## config.mk

```make
export PLATFORM = ihp-sg13g2
export DESIGN_NAME = alu_sequencer
export DESIGN_NICKNAME = d
export VERILOG_FILES = /design/src/rtl/alu_sequencer.sv
export SDC_FILE = /design/constraint.sdc
export NUM_CORES = 1
export LEC_CHECK = 0
export BUFFER_PORTS_ARGS = -buffer_cell sg13g2_buf_2
export CAP_MARGIN = 20
export CORE_UTILIZATION = 64
export CTS_CLUSTER_SIZE = 7
export DETAILED_ROUTE_END_ITERATION = 7
export GPL_TIMING_DRIVEN = 0
export PLACE_DENSITY = 0.93
export SLEW_MARGIN = 20
export SYNTH_ARGS = -nofsm -noshare
export SYNTH_HDL_FRONTEND = slang
export SYNTH_HIERARCHICAL = 1
export SYNTH_SLANG_ARGS = --single-unit
```

## constraint.sdc

```tcl
create_clock -name clk -period 5.05 [get_ports clk]
set_input_delay 0.2525 -clock clk [delete_from_list [all_inputs] [get_ports clk]]
set_output_delay 0.2525 -clock clk [all_outputs]
set_load 0.05 [all_outputs]
```

## src/rtl/alu_sequencer.sv

```systemverilog
// Multi-cycle ALU: ADD/SUB in one execute cycle, signed MUL via radix-2 Booth over W steps.
// All arithmetic is routed through a single shared 9-bit sign-correct adder.

module alu_sequencer_add8 (
  input  logic [7:0] x,
  input  logic [7:0] y,
  input  logic       flag,
  output logic [8:0] z
);
  logic [8:0] xe, ye;
  assign xe = {x[7], x};
  assign ye = {y[7], y};
  assign z  = flag ? (xe - ye) : (xe + ye);
endmodule

module alu_sequencer #(
  parameter int unsigned W = 8
) (
  input  logic             clk,
  input  logic             rst_n,
  input  logic             start,
  input  logic [1:0]       op,
  input  logic [W-1:0]     a,
  input  logic [W-1:0]     b,
  output logic             busy,
  output logic             done,
  output logic [2*W-1:0]   result,
  output logic             ovf,
  output logic             err
);

  typedef enum logic [1:0] {StIdle, StExec, StMstep, StDone} state_e;

  state_e           state_q;
  logic [1:0]       op_q;
  logic [W-1:0]     a_q, b_q;
  logic [W-1:0]     acc_q, q_q;
  logic             qm1_q;
  logic [3:0]       cnt_q;
  logic [2*W-1:0]   result_q;
  logic             ovf_q, err_q, busy_q, done_q;

  logic [W-1:0]     add_x, add_y;
  logic             add_flag;
  logic [W:0]       add_z;
  logic [W:0]       booth_z;
  logic [2*W-1:0]   mul_res;

  alu_sequencer_add8 u_add (
    .x    (add_x),
    .y    (add_y),
    .flag (add_flag),
    .z    (add_z)
  );

  always_comb begin
    add_x    = a_q;
    add_y    = b_q;
    add_flag = op_q[0];
    if (state_q == StMstep) begin
      add_x    = acc_q;
      add_y    = a_q;
      add_flag = q_q[0];  // {q0,qm1}=10 subtracts, 01 adds
    end
    booth_z = (q_q[0] == qm1_q) ? {acc_q[W-1], acc_q} : add_z;
    mul_res = {booth_z[W:1], booth_z[0], q_q[W-1:1]};
  end

  always_ff @(posedge clk or negedge rst_n) begin
    if (!rst_n) begin
      state_q  <= StIdle;
      op_q     <= '0;
      a_q      <= '0;
      b_q      <= '0;
      acc_q    <= '0;
      q_q      <= '0;
      qm1_q    <= 1'b0;
      cnt_q    <= '0;
      result_q <= '0;
      ovf_q    <= 1'b0;
      err_q    <= 1'b0;
      busy_q   <= 1'b0;
      done_q   <= 1'b0;
    end else begin
      unique case (state_q)
        StIdle: begin
          done_q <= 1'b0;
          if (start) begin
            op_q   <= op;
            a_q    <= a;
            b_q    <= b;
            busy_q <= 1'b1;
            if (op == 2'b10) begin
              acc_q   <= '0;
              q_q     <= b;
              qm1_q   <= 1'b0;
              cnt_q   <= '0;
              state_q <= StMstep;
            end else begin
              state_q <= StExec;
            end
          end
        end
        StExec: begin
          if (op_q == 2'b11) begin
            result_q <= '0;
            ovf_q    <= 1'b0;
            err_q    <= 1'b1;
          end else begin
            result_q <= {{(W-1){add_z[W]}}, add_z};
            ovf_q    <= add_z[W] ^ add_z[W-1];
            err_q    <= 1'b0;
          end
          done_q  <= 1'b1;
          state_q <= StDone;
        end
        StMstep: begin
          acc_q <= booth_z[W:1];
          q_q   <= {booth_z[0], q_q[W-1:1]};
          qm1_q <= q_q[0];
          cnt_q <= cnt_q + 4'd1;
          if (cnt_q == 4'(W-1)) begin
            result_q <= mul_res;
            // Fits in W signed bits only when the top W+1 bits are all equal
            ovf_q    <= !((&mul_res[2*W-1:W-1]) || !(|mul_res[2*W-1:W-1]));
            err_q    <= 1'b0;
            done_q   <= 1'b1;
            state_q  <= StDone;
          end
        end
        StDone: begin
          done_q  <= 1'b0;
          busy_q  <= 1'b0;
          state_q <= StIdle;
        end
        default: state_q <= StIdle;
      endcase
    end
  end

  assign busy   = busy_q;
  assign done   = done_q;
  assign result = result_q;
  assign ovf    = ovf_q;
  assign err    = err_q;

endmodule
```

# [Yosys cells after proc, flatten, opt, wreduce, memory -nomap -nowiden]
# Index checks and enable logic that the tools add are counted.
[classes] bitwise=1 add_sub_neg=3 eq_ne=10 n_reduce_logical=15 muxes=34
[ops] cell="$mux W8" n=6
[ops] cell="$mux W16" n=2
[ops] cell="$pmux W16 S2" n=1
[ops] cell="$pmux W8 S2" n=2
[ops] cell="$mux W9" n=2
[ops] cell="$add A8 B8 Y9" n=1
[ops] cell="$mux W1" n=9
[ops] cell="$reduce_and A9 Y1" n=1
[ops] cell="$reduce_or A9 Y1" n=1
[ops] cell="$sub A8 B8 Y9" n=1
[ops] cell="$eq A2 B2 Y1 const B" n=4
[ops] cell="$mux W4" n=2
[ops] cell="$pmux W1 S2" n=4
[ops] cell="$pmux W2 S4" n=1
[ops] cell="$pmux W4 S2" n=1
[ops] cell="$reduce_and A2 Y1" n=4
[ops] cell="$mux W2" n=3
[ops] cell="$reduce_bool A2 Y1" n=3
[ops] cell="$add A4 B1 Y4 const B" n=1
[ops] cell="$eq A4 B3 Y1 const B" n=1
[ops] cell="$ne A2 B2 Y1 const B" n=2
[ops] cell="$pmux W1 S3" n=1
[ops] cell="$reduce_and A3 Y1" n=1
[ops] cell="$eq A2 B1 Y1 const B" n=1
[ops] cell="other kinds (7)" n=8
[totals] input_bits=21 regBits=61

# [Logic depth before layout (Yosys ltp)]
# Gate-level depths: netlist of run 1.
[logic_depth] word_depth=11 depth_mapped=18

# [Hierarchy]
# The synthesis of run 1 kept the hierarchy.
[modules_own_cells] module="alu_sequencer" n_inst=1 area_each_um2=5322.8 seq_area_each_um2=2988.3 cells_per_inst=280
[modules_own_cells] module="alu_sequencer_add8" n_inst=1 area_each_um2=1143.0 seq_area_each_um2=0.0 cells_per_inst=109

# [Least setup slack after synthesis of run 1]
# Ideal clock, no wire load.
[synth_path] path_kind="register -> register" startpoint="register state_q[1]" endpoint="register ovf_q (netlist: ovf)" slack_ns=2.520 required_ns=4.923 setup_time_ns=0.127 stages_incl_launch_ff=17 arrival_ns=2.403 cell_sequence="dfrbpq_1 > nor2b_1 > buf_1 > buf_2 > mux2_1 > or3_1 > a221oi_1 > or4_1 > nand4_1 > a21oi_2 > nand2b_2 > a22oi_1 > xnor2_1 > nand2_1 > a21o_1 > or3_1 > a22oi_1"
[synth_between] elab_chain_cells=11
[synth_lines] item="start: declaration" line="34" rtl="state_e state_q;"
[synth_lines] item="start signal: assignment" line="71" rtl="state_q <= StIdle;"
[synth_lines] item="start signal: assignment" line="98" rtl="state_q <= StMstep;"
[synth_lines] item="start signal: assignment" line="100" rtl="state_q <= StExec;"
[synth_lines] item="$eq A2 B2 Y1 (*)" line="60" rtl="if (state_q == StMstep) begin"
[synth_lines] item="$mux W8 (*)" line="60"
[synth_lines] item="via add_y[0]" line="43" rtl="logic [W-1:0] add_x, add_y;"
[synth_lines] item="$add A8 B8 Y9 / $sub A8 B8 Y9 (equally long branches)" line="13" rtl="assign z = flag ? (xe - ye) : (xe + ye);"
[synth_lines] item="$mux W9 (*)" line="13"
[synth_lines] item="via add_z[7]" line="45" rtl="logic [W:0] add_z;"
[synth_lines] item="$mux W9" line="65" rtl="booth_z = (q_q[0] == qm1_q) ? {acc_q[W-1], acc_q} : add_z;"
[synth_lines] item="$reduce_or A9 Y1" line="125" rtl="ovf_q <= !((&mul_res[2*W-1:W-1]) || !(|mul_res[2*W-1:W-1]));"
[synth_lines] item="$logic_not A1 Y1" line="125"
[synth_lines] item="$logic_or A1 B1 Y1" line="125"
[synth_lines] item="$logic_not A1 Y1" line="125"
[synth_lines] item="$mux W1" line="122" rtl="if (cnt_q == 4'(W-1)) begin"
[synth_lines] item="$pmux W1 S2 (*)" line="85" rtl="unique case (state_q)"
[synth_lines] item="end signal: assignment" line="111" rtl="ovf_q <= add_z[W] ^ add_z[W-1];"
[synth_lines] item="end signal: assignment" line="125"
[synth_lines] item="end: declaration" line="41" rtl="logic ovf_q, err_q, busy_q, done_q;"
# Mark *: on every way through the listed nets, which the timed path passes. The rest lies on a longest branch. The select of a mux whose other input is x is not followed.
# A chain may end at the register's enable or synchronous reset.

# [Final worst setup path of run 1]
# Same ends and word-level chain as after synthesis.

==> impl_metrics.toml, run 1 <==
[synth]
yosysWarnings = 4
ys_seq_area_share_pct = 46.2
yosysUniqueCellTypes = 31
synth_area_um2 = 6470
postSynthRegisterBits = 61
syn_inst = 389
synth.net_count = 410
syn_avg_cell_area_um2 = 16.6

[clock_tree]
tritoncts.num_buffers = 17
clkLatencyLatePin_ps = 330
cts_tree = "done"
clk_path_buf_depth = 2
cts.hold.buffers_added = 0
clock-sinks = 61
htree_levels = 4
cts_root_buf = "sg13g2_buf_4"
postCtsSetupBuffers = 0
reg_clk_slew_reported_paths_ps = 30
ctsResizeCount = 0

[setup_path]
critical_path.cell_chain = "nor2b_1 > buf_1 > buf_1 > buf_2 > buf_1 > mux2_1 > or3_1 > a221oi_1 > or4_1 > nand4_1 > a21oi_2 > nand2b_2 > a22oi_1 > xnor2_1 > nand2_1 > a21o_1 > or3_1 > a22oi_1"
setup.worst_path.start_class = "register"
critical_path_arrival_ps = 3560
timing.critical_path.mode_cell = "sg13g2_buf_1"
critical_path.slowest_cell = "sg13g2_a221oi_1"
timing_worst_setup_path_type = "register to register"
critical_path_required_ps = 5250
max_stage_delay_ps = 330
worst_setup_path_end_kind = "register"
critPathMaxFanout = 8

[timing]
grt_setup_unrepaired = "false"
totalNegativeSetupSlack_ps = 0
timing.fmax_ghz = 0.298
finalCritPeriodShare_pct = 66.4
slew_headroom_pct = 85.2
worst_pin_slew_ps = 371
hold_violations = 0
fanout_violations = 1
final_period_minus_worst_setup_slack_ps = 3360
timing_max_transition_violations_final = 0
finalClockSkew_ps = 3.21
setup_viol = 0

[routing]
first_pass_iters = 4
wl_per_cell_um = 27.7
remaining_drc_errors = 0
drc_marker_count_from_the_first_detailed_route_iteration = 368
viasPerCell = 6.83
finalWirelength_um = 13200
routed-via-count = 3267
drtAntennaViolNets = 0

[worst_hold_path]
worstHoldPathType = "input port to register"

[floorplan]
die-width_um = 136
placement_rows = 26
nWellTaps = 0
dieHeight_um = 136
core_area_um2 = 9810
floorplan.initialDensity_pct = 65.9
floorplan.io_pins = 41
floorplan.die_area_um2 = 18400

[cells_and_area]
area_growth_syn_to_layout_pct = 15.2
n_antenna_cell = 0
layout-drive-gt1-share_pct = 15.7
post-route-util_pct = 75.9
finish.net_count = 498
layout.cell_area.non_filler_um2 = 7450

[global_route]
grt_first_pass_wirelength_um = 20900
maximum_number_of_pins_on_one_net_before_global_route_repair = 17
groute.usage.overall_pct = 10.4
grt_pass1_vias = 3260
grt_antenna_before_repair = 0
grt-ovfl-total = 0

[placed_design]
port-buffer-count = 40
postPlaceCellArea_um2 = 7040
dp.final_hpwl_um = 10300
gp_routability_congestion = 0.502

[flow_run]
number_of_max_capacitance_violations_reported = 0

[outcome]
run_status = "complete, but fails checks"
failed_checks = "max-fanout violations"
-- worst max-delay path, delay by kind of cell, from the launching register on --
family / cells / cell delay, ps
and+or+nand+nor: 7 / 1020
xor gates and xnor gates: 1 / 220
DFF: 1 / 230
AOI/OAI and AO/OA: 5 / 750
buffers and inverters: 4 / 700
muxes: 1 / 310
-- sequential cells by signal, indices dropped and copies added, names as in the netlist, 2 cells and up --
register,cells
q_q,8
cnt_q,4
b_q,8
op_q,2
a_q,8
state_q,2
acc_q,8
result,16
-- area by class of cell --
cell class / instances / area (µm²)
multi-input cells: 283 / 3150
flip-flops and latches: 61 / 2990
fillers: 410 / 2360
repair buffers: 69 / 573
clock buffers: 17 / 392
plain buffers: 20 / 196
inverters: 25 / 136
clock inverters: 3 / 16.3
-- Yosys cell counts, drive strengths merged --
library cell | number | share of area [%]
nand3 | 6 | 0.84
and4 | 1 | 0.25
inv | 25 | 2.1
or4 | 4 | 0.90
a22oi | 21 | 3.5
nand2b | 8 | 1.2
nor2 | 24 | 2.8
a21oi | 18 | 2.7
nor3 | 9 | 1.5
mux2 | 44 | 12
nor4 | 7 | 1.2
dfrbpq | 61 | 46
or2 | 3 | 0.42
nand4 | 3 | 0.51
o21ai | 45 | 6.3
xnor2 | 17 | 3.8
nor2b | 6 | 0.84
a221oi | 3 | 0.67
nand2 | 42 | 4.7
or3 | 2 | 0.39
and2 | 6 | 0.84
a21o | 7 | 1.4
buf | 20 | 3.0
xor2 | 7 | 1.6
-- per-layer routing --
metal / wire, µm / up-vias / track usage (%)
Metal2: 6640 / 1522 / 27.1
Metal5: 28 / - / 0
Metal1: - / 1577 / -
Metal3: 5650 / 161 / 15.3
Metal4: 899 / 7 / 0.515
-- cells in the final DEF (no fill, tap or decap), types with 16 or more instances in the layout --
cell and instances:
sg13g2_xnor2_1 17, sg13g2_dfrbpq_1 61, sg13g2_inv_1 28, sg13g2_buf_2 47
sg13g2_a21oi_1 16, sg13g2_buf_8 17, sg13g2_a22oi_1 21, sg13g2_nor2_1 23
sg13g2_mux2_1 44, sg13g2_buf_1 38, sg13g2_o21ai_1 45, sg13g2_nand2_1 42
-- worst paths after layout --
path	slack [ps]	depth (start not counted)	from	end
worst max-delay path	1690	18	state_q[1]	ovf
worst min-delay path	110	2	a[0]	a_q[0]
worst max register to register	1690	18	state_q[1]	ovf
worst min register to register	290	2	result[3]	result[3]
max in group asynchronous	4130	5	rst_n	result[13]
min in group asynchronous	400	3	rst_n	cnt_q[2]
-- stage by stage --
step / cells / setup slack [ps] / hold WS [ps]
after global routing: 478 / 1480 / 82.1
after CTS: 478 / 1740 / 93.4
after floorplan: 389 / 2520 / 272
after global placement: 429 / 2140 / 273
final: 478 / 1690 / 107
after detailed placement: 458 / 1820 / 281
-- cells by family after synthesis --
family	synth area share (%)
buf+inv	5.14
mux	12.3
simple gates	16.3
flops	46.2
compound gates	14.6
xor+xnor	5.39
Power of run 1 is left out: the tool's default activity adds up to more than one toggle a clock period on the data nets, which glitch-free logic cannot reach.
==> inputs of run 2 (changes only) <==
- CORE_UTILIZATION: 64 -> 53
- PLACE_DENSITY: 0.93 -> 0.83
- clock period: 5.05 -> 2.93 ns (I/O delays scaled with it)
==> run 2 against run 1 <==
The flow still finishes with violations (max-fanout violations). First-iteration DRC count fell by 22%. Clock-buffer cell count stayed put. Global-route usage shrank 1.4 points. Register-to-register slack got worse by 1500 ps. Cell area increased by 4.5%. Largest cell class unchanged.
==> impl_metrics.toml, run 2 (same netlist as run 1, synthesis figures left out) <==
[outcome]
failed_checks = "max-fanout violations"
run_status = "complete, but fails checks"

[timing]
slew_headroom_pct = 88.4
hold_violations = 0
totalNegativeSetupSlack_ps = 0
fanout_violations = 1
worst_hold_slack_ps = 26.8
timing.fmax_ghz = 0.369
finalCritPeriodShare_pct = 92.6
timing_max_transition_violations_final = 0
worst_pin_slew_ps = 291
setup_viol = 0
finalClockSkew_ps = 7.76
final_period_minus_worst_setup_slack_ps = 2710

[floorplan]
dieHeight_um = 145
placement_rows = 28
floorplan.io_pins = 41
nWellTaps = 0
floorplan.initialDensity_pct = 55.6
floorplan.die_area_um2 = 21200
core_area_um2 = 11600
die-width_um = 145

[cells_and_area]
n_antenna_cell = 0
most_common_library_cell_in_the_layout_ignoring_fill_and_taps = "sg13g2_dfrbpq_1"
largest_reg_flops = 16
layout.cells.most_common_list = "59 x sg13g2_dfrbpq_1, 53 x sg13g2_buf_2, 45 x sg13g2_o21ai_1"
layout-drive-gt1-share_pct = 18.8
area_growth_syn_to_layout_pct = 20.4
finish.net_count = 520

[global_route]
grt_first_pass_wirelength_um = 21500
grt_antenna_before_repair = 0
grt-ovfl-total = 0
groute.usage.overall_pct = 8.96
grt_pass1_vias = 3245
maximum_number_of_pins_on_one_net_before_global_route_repair = 17

[placed_design]
gp_routability_congestion = 0.484
port-buffer-count = 40
dp.final_hpwl_um = 10500

[clock_tree]
htree_levels = 4
clock-sinks = 61
reg_clk_slew_reported_paths_ps = 30
tritoncts.num_buffers = 17
cts_root_buf = "sg13g2_buf_4"
clk_path_buf_depth = 2
cts_tree = "done"
clkLatencyLatePin_ps = 340

[setup_path]
setup.worst_path.start_class = "register"
timing_worst_setup_path_type = "register to register"
max_stage_delay_ps = 230
critPathMaxFanout = 8
critical_path.cell_chain = "nand2b_2 > buf_2 > buf_2 > buf_1 > buf_2 > o21ai_1 > nor2_1 > a21o_1 > a22oi_1 > o21ai_1 > a21oi_1 > a21oi_1 > a21oi_1 > xnor2_1 > nor4_1 > and2_1 > nor4_2 > nor4_2 > a22oi_1"
critical_path.slowest_cell = "sg13g2_dfrbpq_2"
critical_path_arrival_ps = 2920
worst_setup_path_end_kind = "register"
critical_path_required_ps = 3130

[flow_run]
number_of_max_capacitance_violations_reported = 0

[routing]
routed-via-count = 3282
drc_marker_count_from_the_first_detailed_route_iteration = 286
viasPerCell = 6.56
first_pass_iters = 4
finalWirelength_um = 13600
drtAntennaViolNets = 0
wl_per_cell_um = 27.3
remaining_drc_errors = 0

[worst_hold_path]
worstHoldPathType = "input port to register"
-- run 2: changes by cell type in the layout (fill, tap and decap cells not counted), sizes merged --
cell and delta:
dlygate4sd3 +10, buf +12
-- run 2: per-layer routing --
layer	vias up	track usage, %	routed length, µm
Metal3	124	13.4	5910
Metal4	4	0.327	831
Metal5	-	0	48
Metal2	1528	23.3	6840
Metal1	1626	-	-
-- run 2: final cells by class --
cell class / instances / area (µm²)
Multi-Input combinational cell: 283 / 3190
Clock buffer: 17 / 392
Sequential cell: 61 / 2990
Buffer: 18 / 183
Inverter: 25 / 136
Timing Repair Buffer: 93 / 878
Fill cell: 555 / 3850
Clock inverter: 3 / 16.3
-- run 2: path summary, 6_finish.rpt --
kind	start	endpoint	slack, ps	cells past startpoint
max reg2reg	state_q[0]	ovf	220	19
min in group asynchronous	rst_n	state_q[1]	160	2
max	state_q[0]	ovf	220	19
max in group asynchronous	rst_n	b_q[1]	2180	4
min	b[3]	b_q[3]	30	2
min reg2reg	result[7]	result[7]	290	2
-- run 2: worst max-delay path: cells and delay by family (launching register included) --
family	cells	cell delay, ps
xor gates and xnor gates	1	170
AOI/OAI and AO/OA	8	960
DFF	1	230
buffers and inverters	4	500
and+or+nand+nor	6	740
-- run 2: repair_timing --
item                                   CTS  global route
pin swaps                                3             8
endpoints found under the hold margin    8             2
gates resized for setup                 10            11
hold buffers                             8             2
setup endpoints to repair                6             5
setup buffers                            5             9
-- run 2: stage by stage --
stage	util [%]	setup WS, ps	instance area, µm²	instances
after global routing	66.9	-6.74	7790	500
after detailed placement	60.5	-262	7040	458
after floorplan	-	400	6470	389
final	66.9	217	7790	500
after CTS	65.7	4.00	7640	491
after global placement	58.7	11.9	6830	429
Power of run 2 is left out for the same reason.
==> inputs of run 3 (changes only) <==
- HOLD_SLACK_MARGIN: unset -> 0.03
==> run 3 against run 2 <==
The run still ends with max-fanout violations unresolved. Sequential cell count unchanged. Via count is 1.9% higher. Worst hold slack better by 43 ps. Clock-buffer cell count unchanged.
==> impl_metrics.toml, run 3 (same netlist as run 1, synthesis figures left out) <==
[outcome]
run_status = "complete, but fails checks"
failed_checks = "max-fanout violations"

[timing]
fanout_violations = 1
setup_viol = 0
totalNegativeSetupSlack_ps = 0
finalCritPeriodShare_pct = 93.5
worst_slack_ps = 191
worst_pin_slew_ps = 288
timing.fmax_ghz = 0.365
slew_headroom_pct = 88.5
final_period_minus_worst_setup_slack_ps = 2740
finalClockSkew_ps = 4.84
timing_max_transition_violations_final = 0
hold_violations = 0

[setup_path]
critical_path_arrival_ps = 2950
cp_top_family = "simple AND/OR/NAND/NOR gates"
setup.worst_path.start_class = "register"
timing_worst_setup_path_type = "register to register"
critical_path_required_ps = 3140
cp.buffers_inverters = 5
critical_path.slowest_cell = "sg13g2_dfrbpq_2"
worstSetupPathDepth = 19
max_stage_delay_ps = 230
critical_path.cell_chain = "nand2b_2 > buf_2 > buf_2 > buf_1 > buf_2 > o21ai_1 > nand2_1 > a21o_1 > a22oi_1 > buf_1 > o21ai_1 > a21oi_2 > nand2b_2 > xnor2_1 > nor4_1 > and2_1 > nor4_2 > nor4_2 > a22oi_1"
timing.critical_path.mode_cell = "sg13g2_buf_2"
critPathMaxFanout = 8
worst_setup_path_end_kind = "register"
worstRegToRegCells = 19

[floorplan]
nWellTaps = 0
die-width_um = 145
floorplan.io_pins = 41
floorplan.die_area_um2 = 21200
dieHeight_um = 145
floorplan.initialDensity_pct = 55.6
placement_rows = 28
core_area_um2 = 11600

[cells_and_area]
layout-drive-gt1-share_pct = 18.5
n_antenna_cell = 0
most_common_library_cell_in_the_layout_ignoring_fill_and_taps = "sg13g2_dfrbpq_1"
fill_cells = 547
largest_reg_flops = 16
layout.cells.most_common_list = "59 x sg13g2_dfrbpq_1, 53 x sg13g2_buf_2, 45 x sg13g2_o21ai_1"
area_growth_syn_to_layout_pct = 22.4
layout.cell_area.non_filler_um2 = 7920
post-route-util_pct = 68.0
finish.net_count = 528

[global_route]
maximum_number_of_pins_on_one_net_before_global_route_repair = 17
grt_pass1_vias = 3258
grt-ovfl-total = 0
grt_first_pass_wirelength_um = 21600
grt_antenna_before_repair = 0
groute.usage.overall_pct = 8.96

[routing]
routed-via-count = 3345
routed-wl-metal4_um = 809
drc_marker_count_from_the_first_detailed_route_iteration = 367
finalWirelength_um = 13800
first_pass_iters = 5
remaining_drc_errors = 0
drtAntennaViolNets = 0
wl_metal3_um = 6000
wl_per_cell_um = 27.1
viasPerCell = 6.58
wire_length_the_detailed_router_placed_on_metal2_um = 6960

[clock_tree]
cts_root_buf = "sg13g2_buf_4"
htree_levels = 4
tritoncts.num_buffers = 17
clkLatencyLatePin_ps = 330
clk_path_buf_depth = 2
cts_tree = "done"
clock-sinks = 61
reg_clk_slew_reported_paths_ps = 30

[placed_design]
postPlaceCellArea_um2 = 7040
post-place-ws_ps = -262
port-buffer-count = 40
dp.final_hpwl_um = 10500
gp_routability_congestion = 0.484

[worst_hold_path]
hold-path-cell-count = 3
worstHoldPathType = "input port to register"

[flow_run]
number_of_max_capacitance_violations_reported = 0
[run 3: per-stage QoR]
stage,instances,hold WS (ps)
global placement,429,273
floorplan,389,244
detailed placement,458,280
CTS,501,51.5
finish,508,70.3
global route,508,65.0
[run 3: layout make-up]
type                       count  area [µm²]  share of cell area, %
sequential                    61        2990                   37.8
buffer                        18         183                   2.31
clock buffer                  17         392                   4.95
clock inverter                 3        16.3                  0.206
inverter                      25         136                   1.72
timing repair buffer         101        1010                   12.7
multi-input combinational    283        3190                   40.3
[run 3: what timing repair did]
action | CTS | global route
gates resized for setup | 10 | 11
pin swaps | 3 | 8
setup buffers | 5 | 9
setup endpoints to repair | 6 | 5
hold buffers | 18 | 0
endpoints found under the hold margin | 18 | 0
[run 3: metal layers]
metal	GRT usage, %	part of all wire, %	vias up
Metal5	0	0	-
Metal2	23.7	51	1547
Metal4	0.174	5.9	0
Metal3	13.3	44	155
Metal1	-	-	1643
[run 3: worst paths after layout]
check	from	to	slack [ps]
hold reg to reg	result[7]	result[7]	290
setup reg to reg	state_q[0]	ovf	190
max in group asynchronous	rst_n	q_q[0]	2190
min in group asynchronous	rst_n	state_q[0]	160
setup / recovery	state_q[0]	ovf	190
hold / removal	start	busy	70
[run 3: worst min-delay path, stage by stage]
cell	delay [ps]
sg13g2_buf_2	80
sg13g2_a21oi_1	80
sg13g2_o21ai_1	60
Power of run 3 is left out for the same reason.
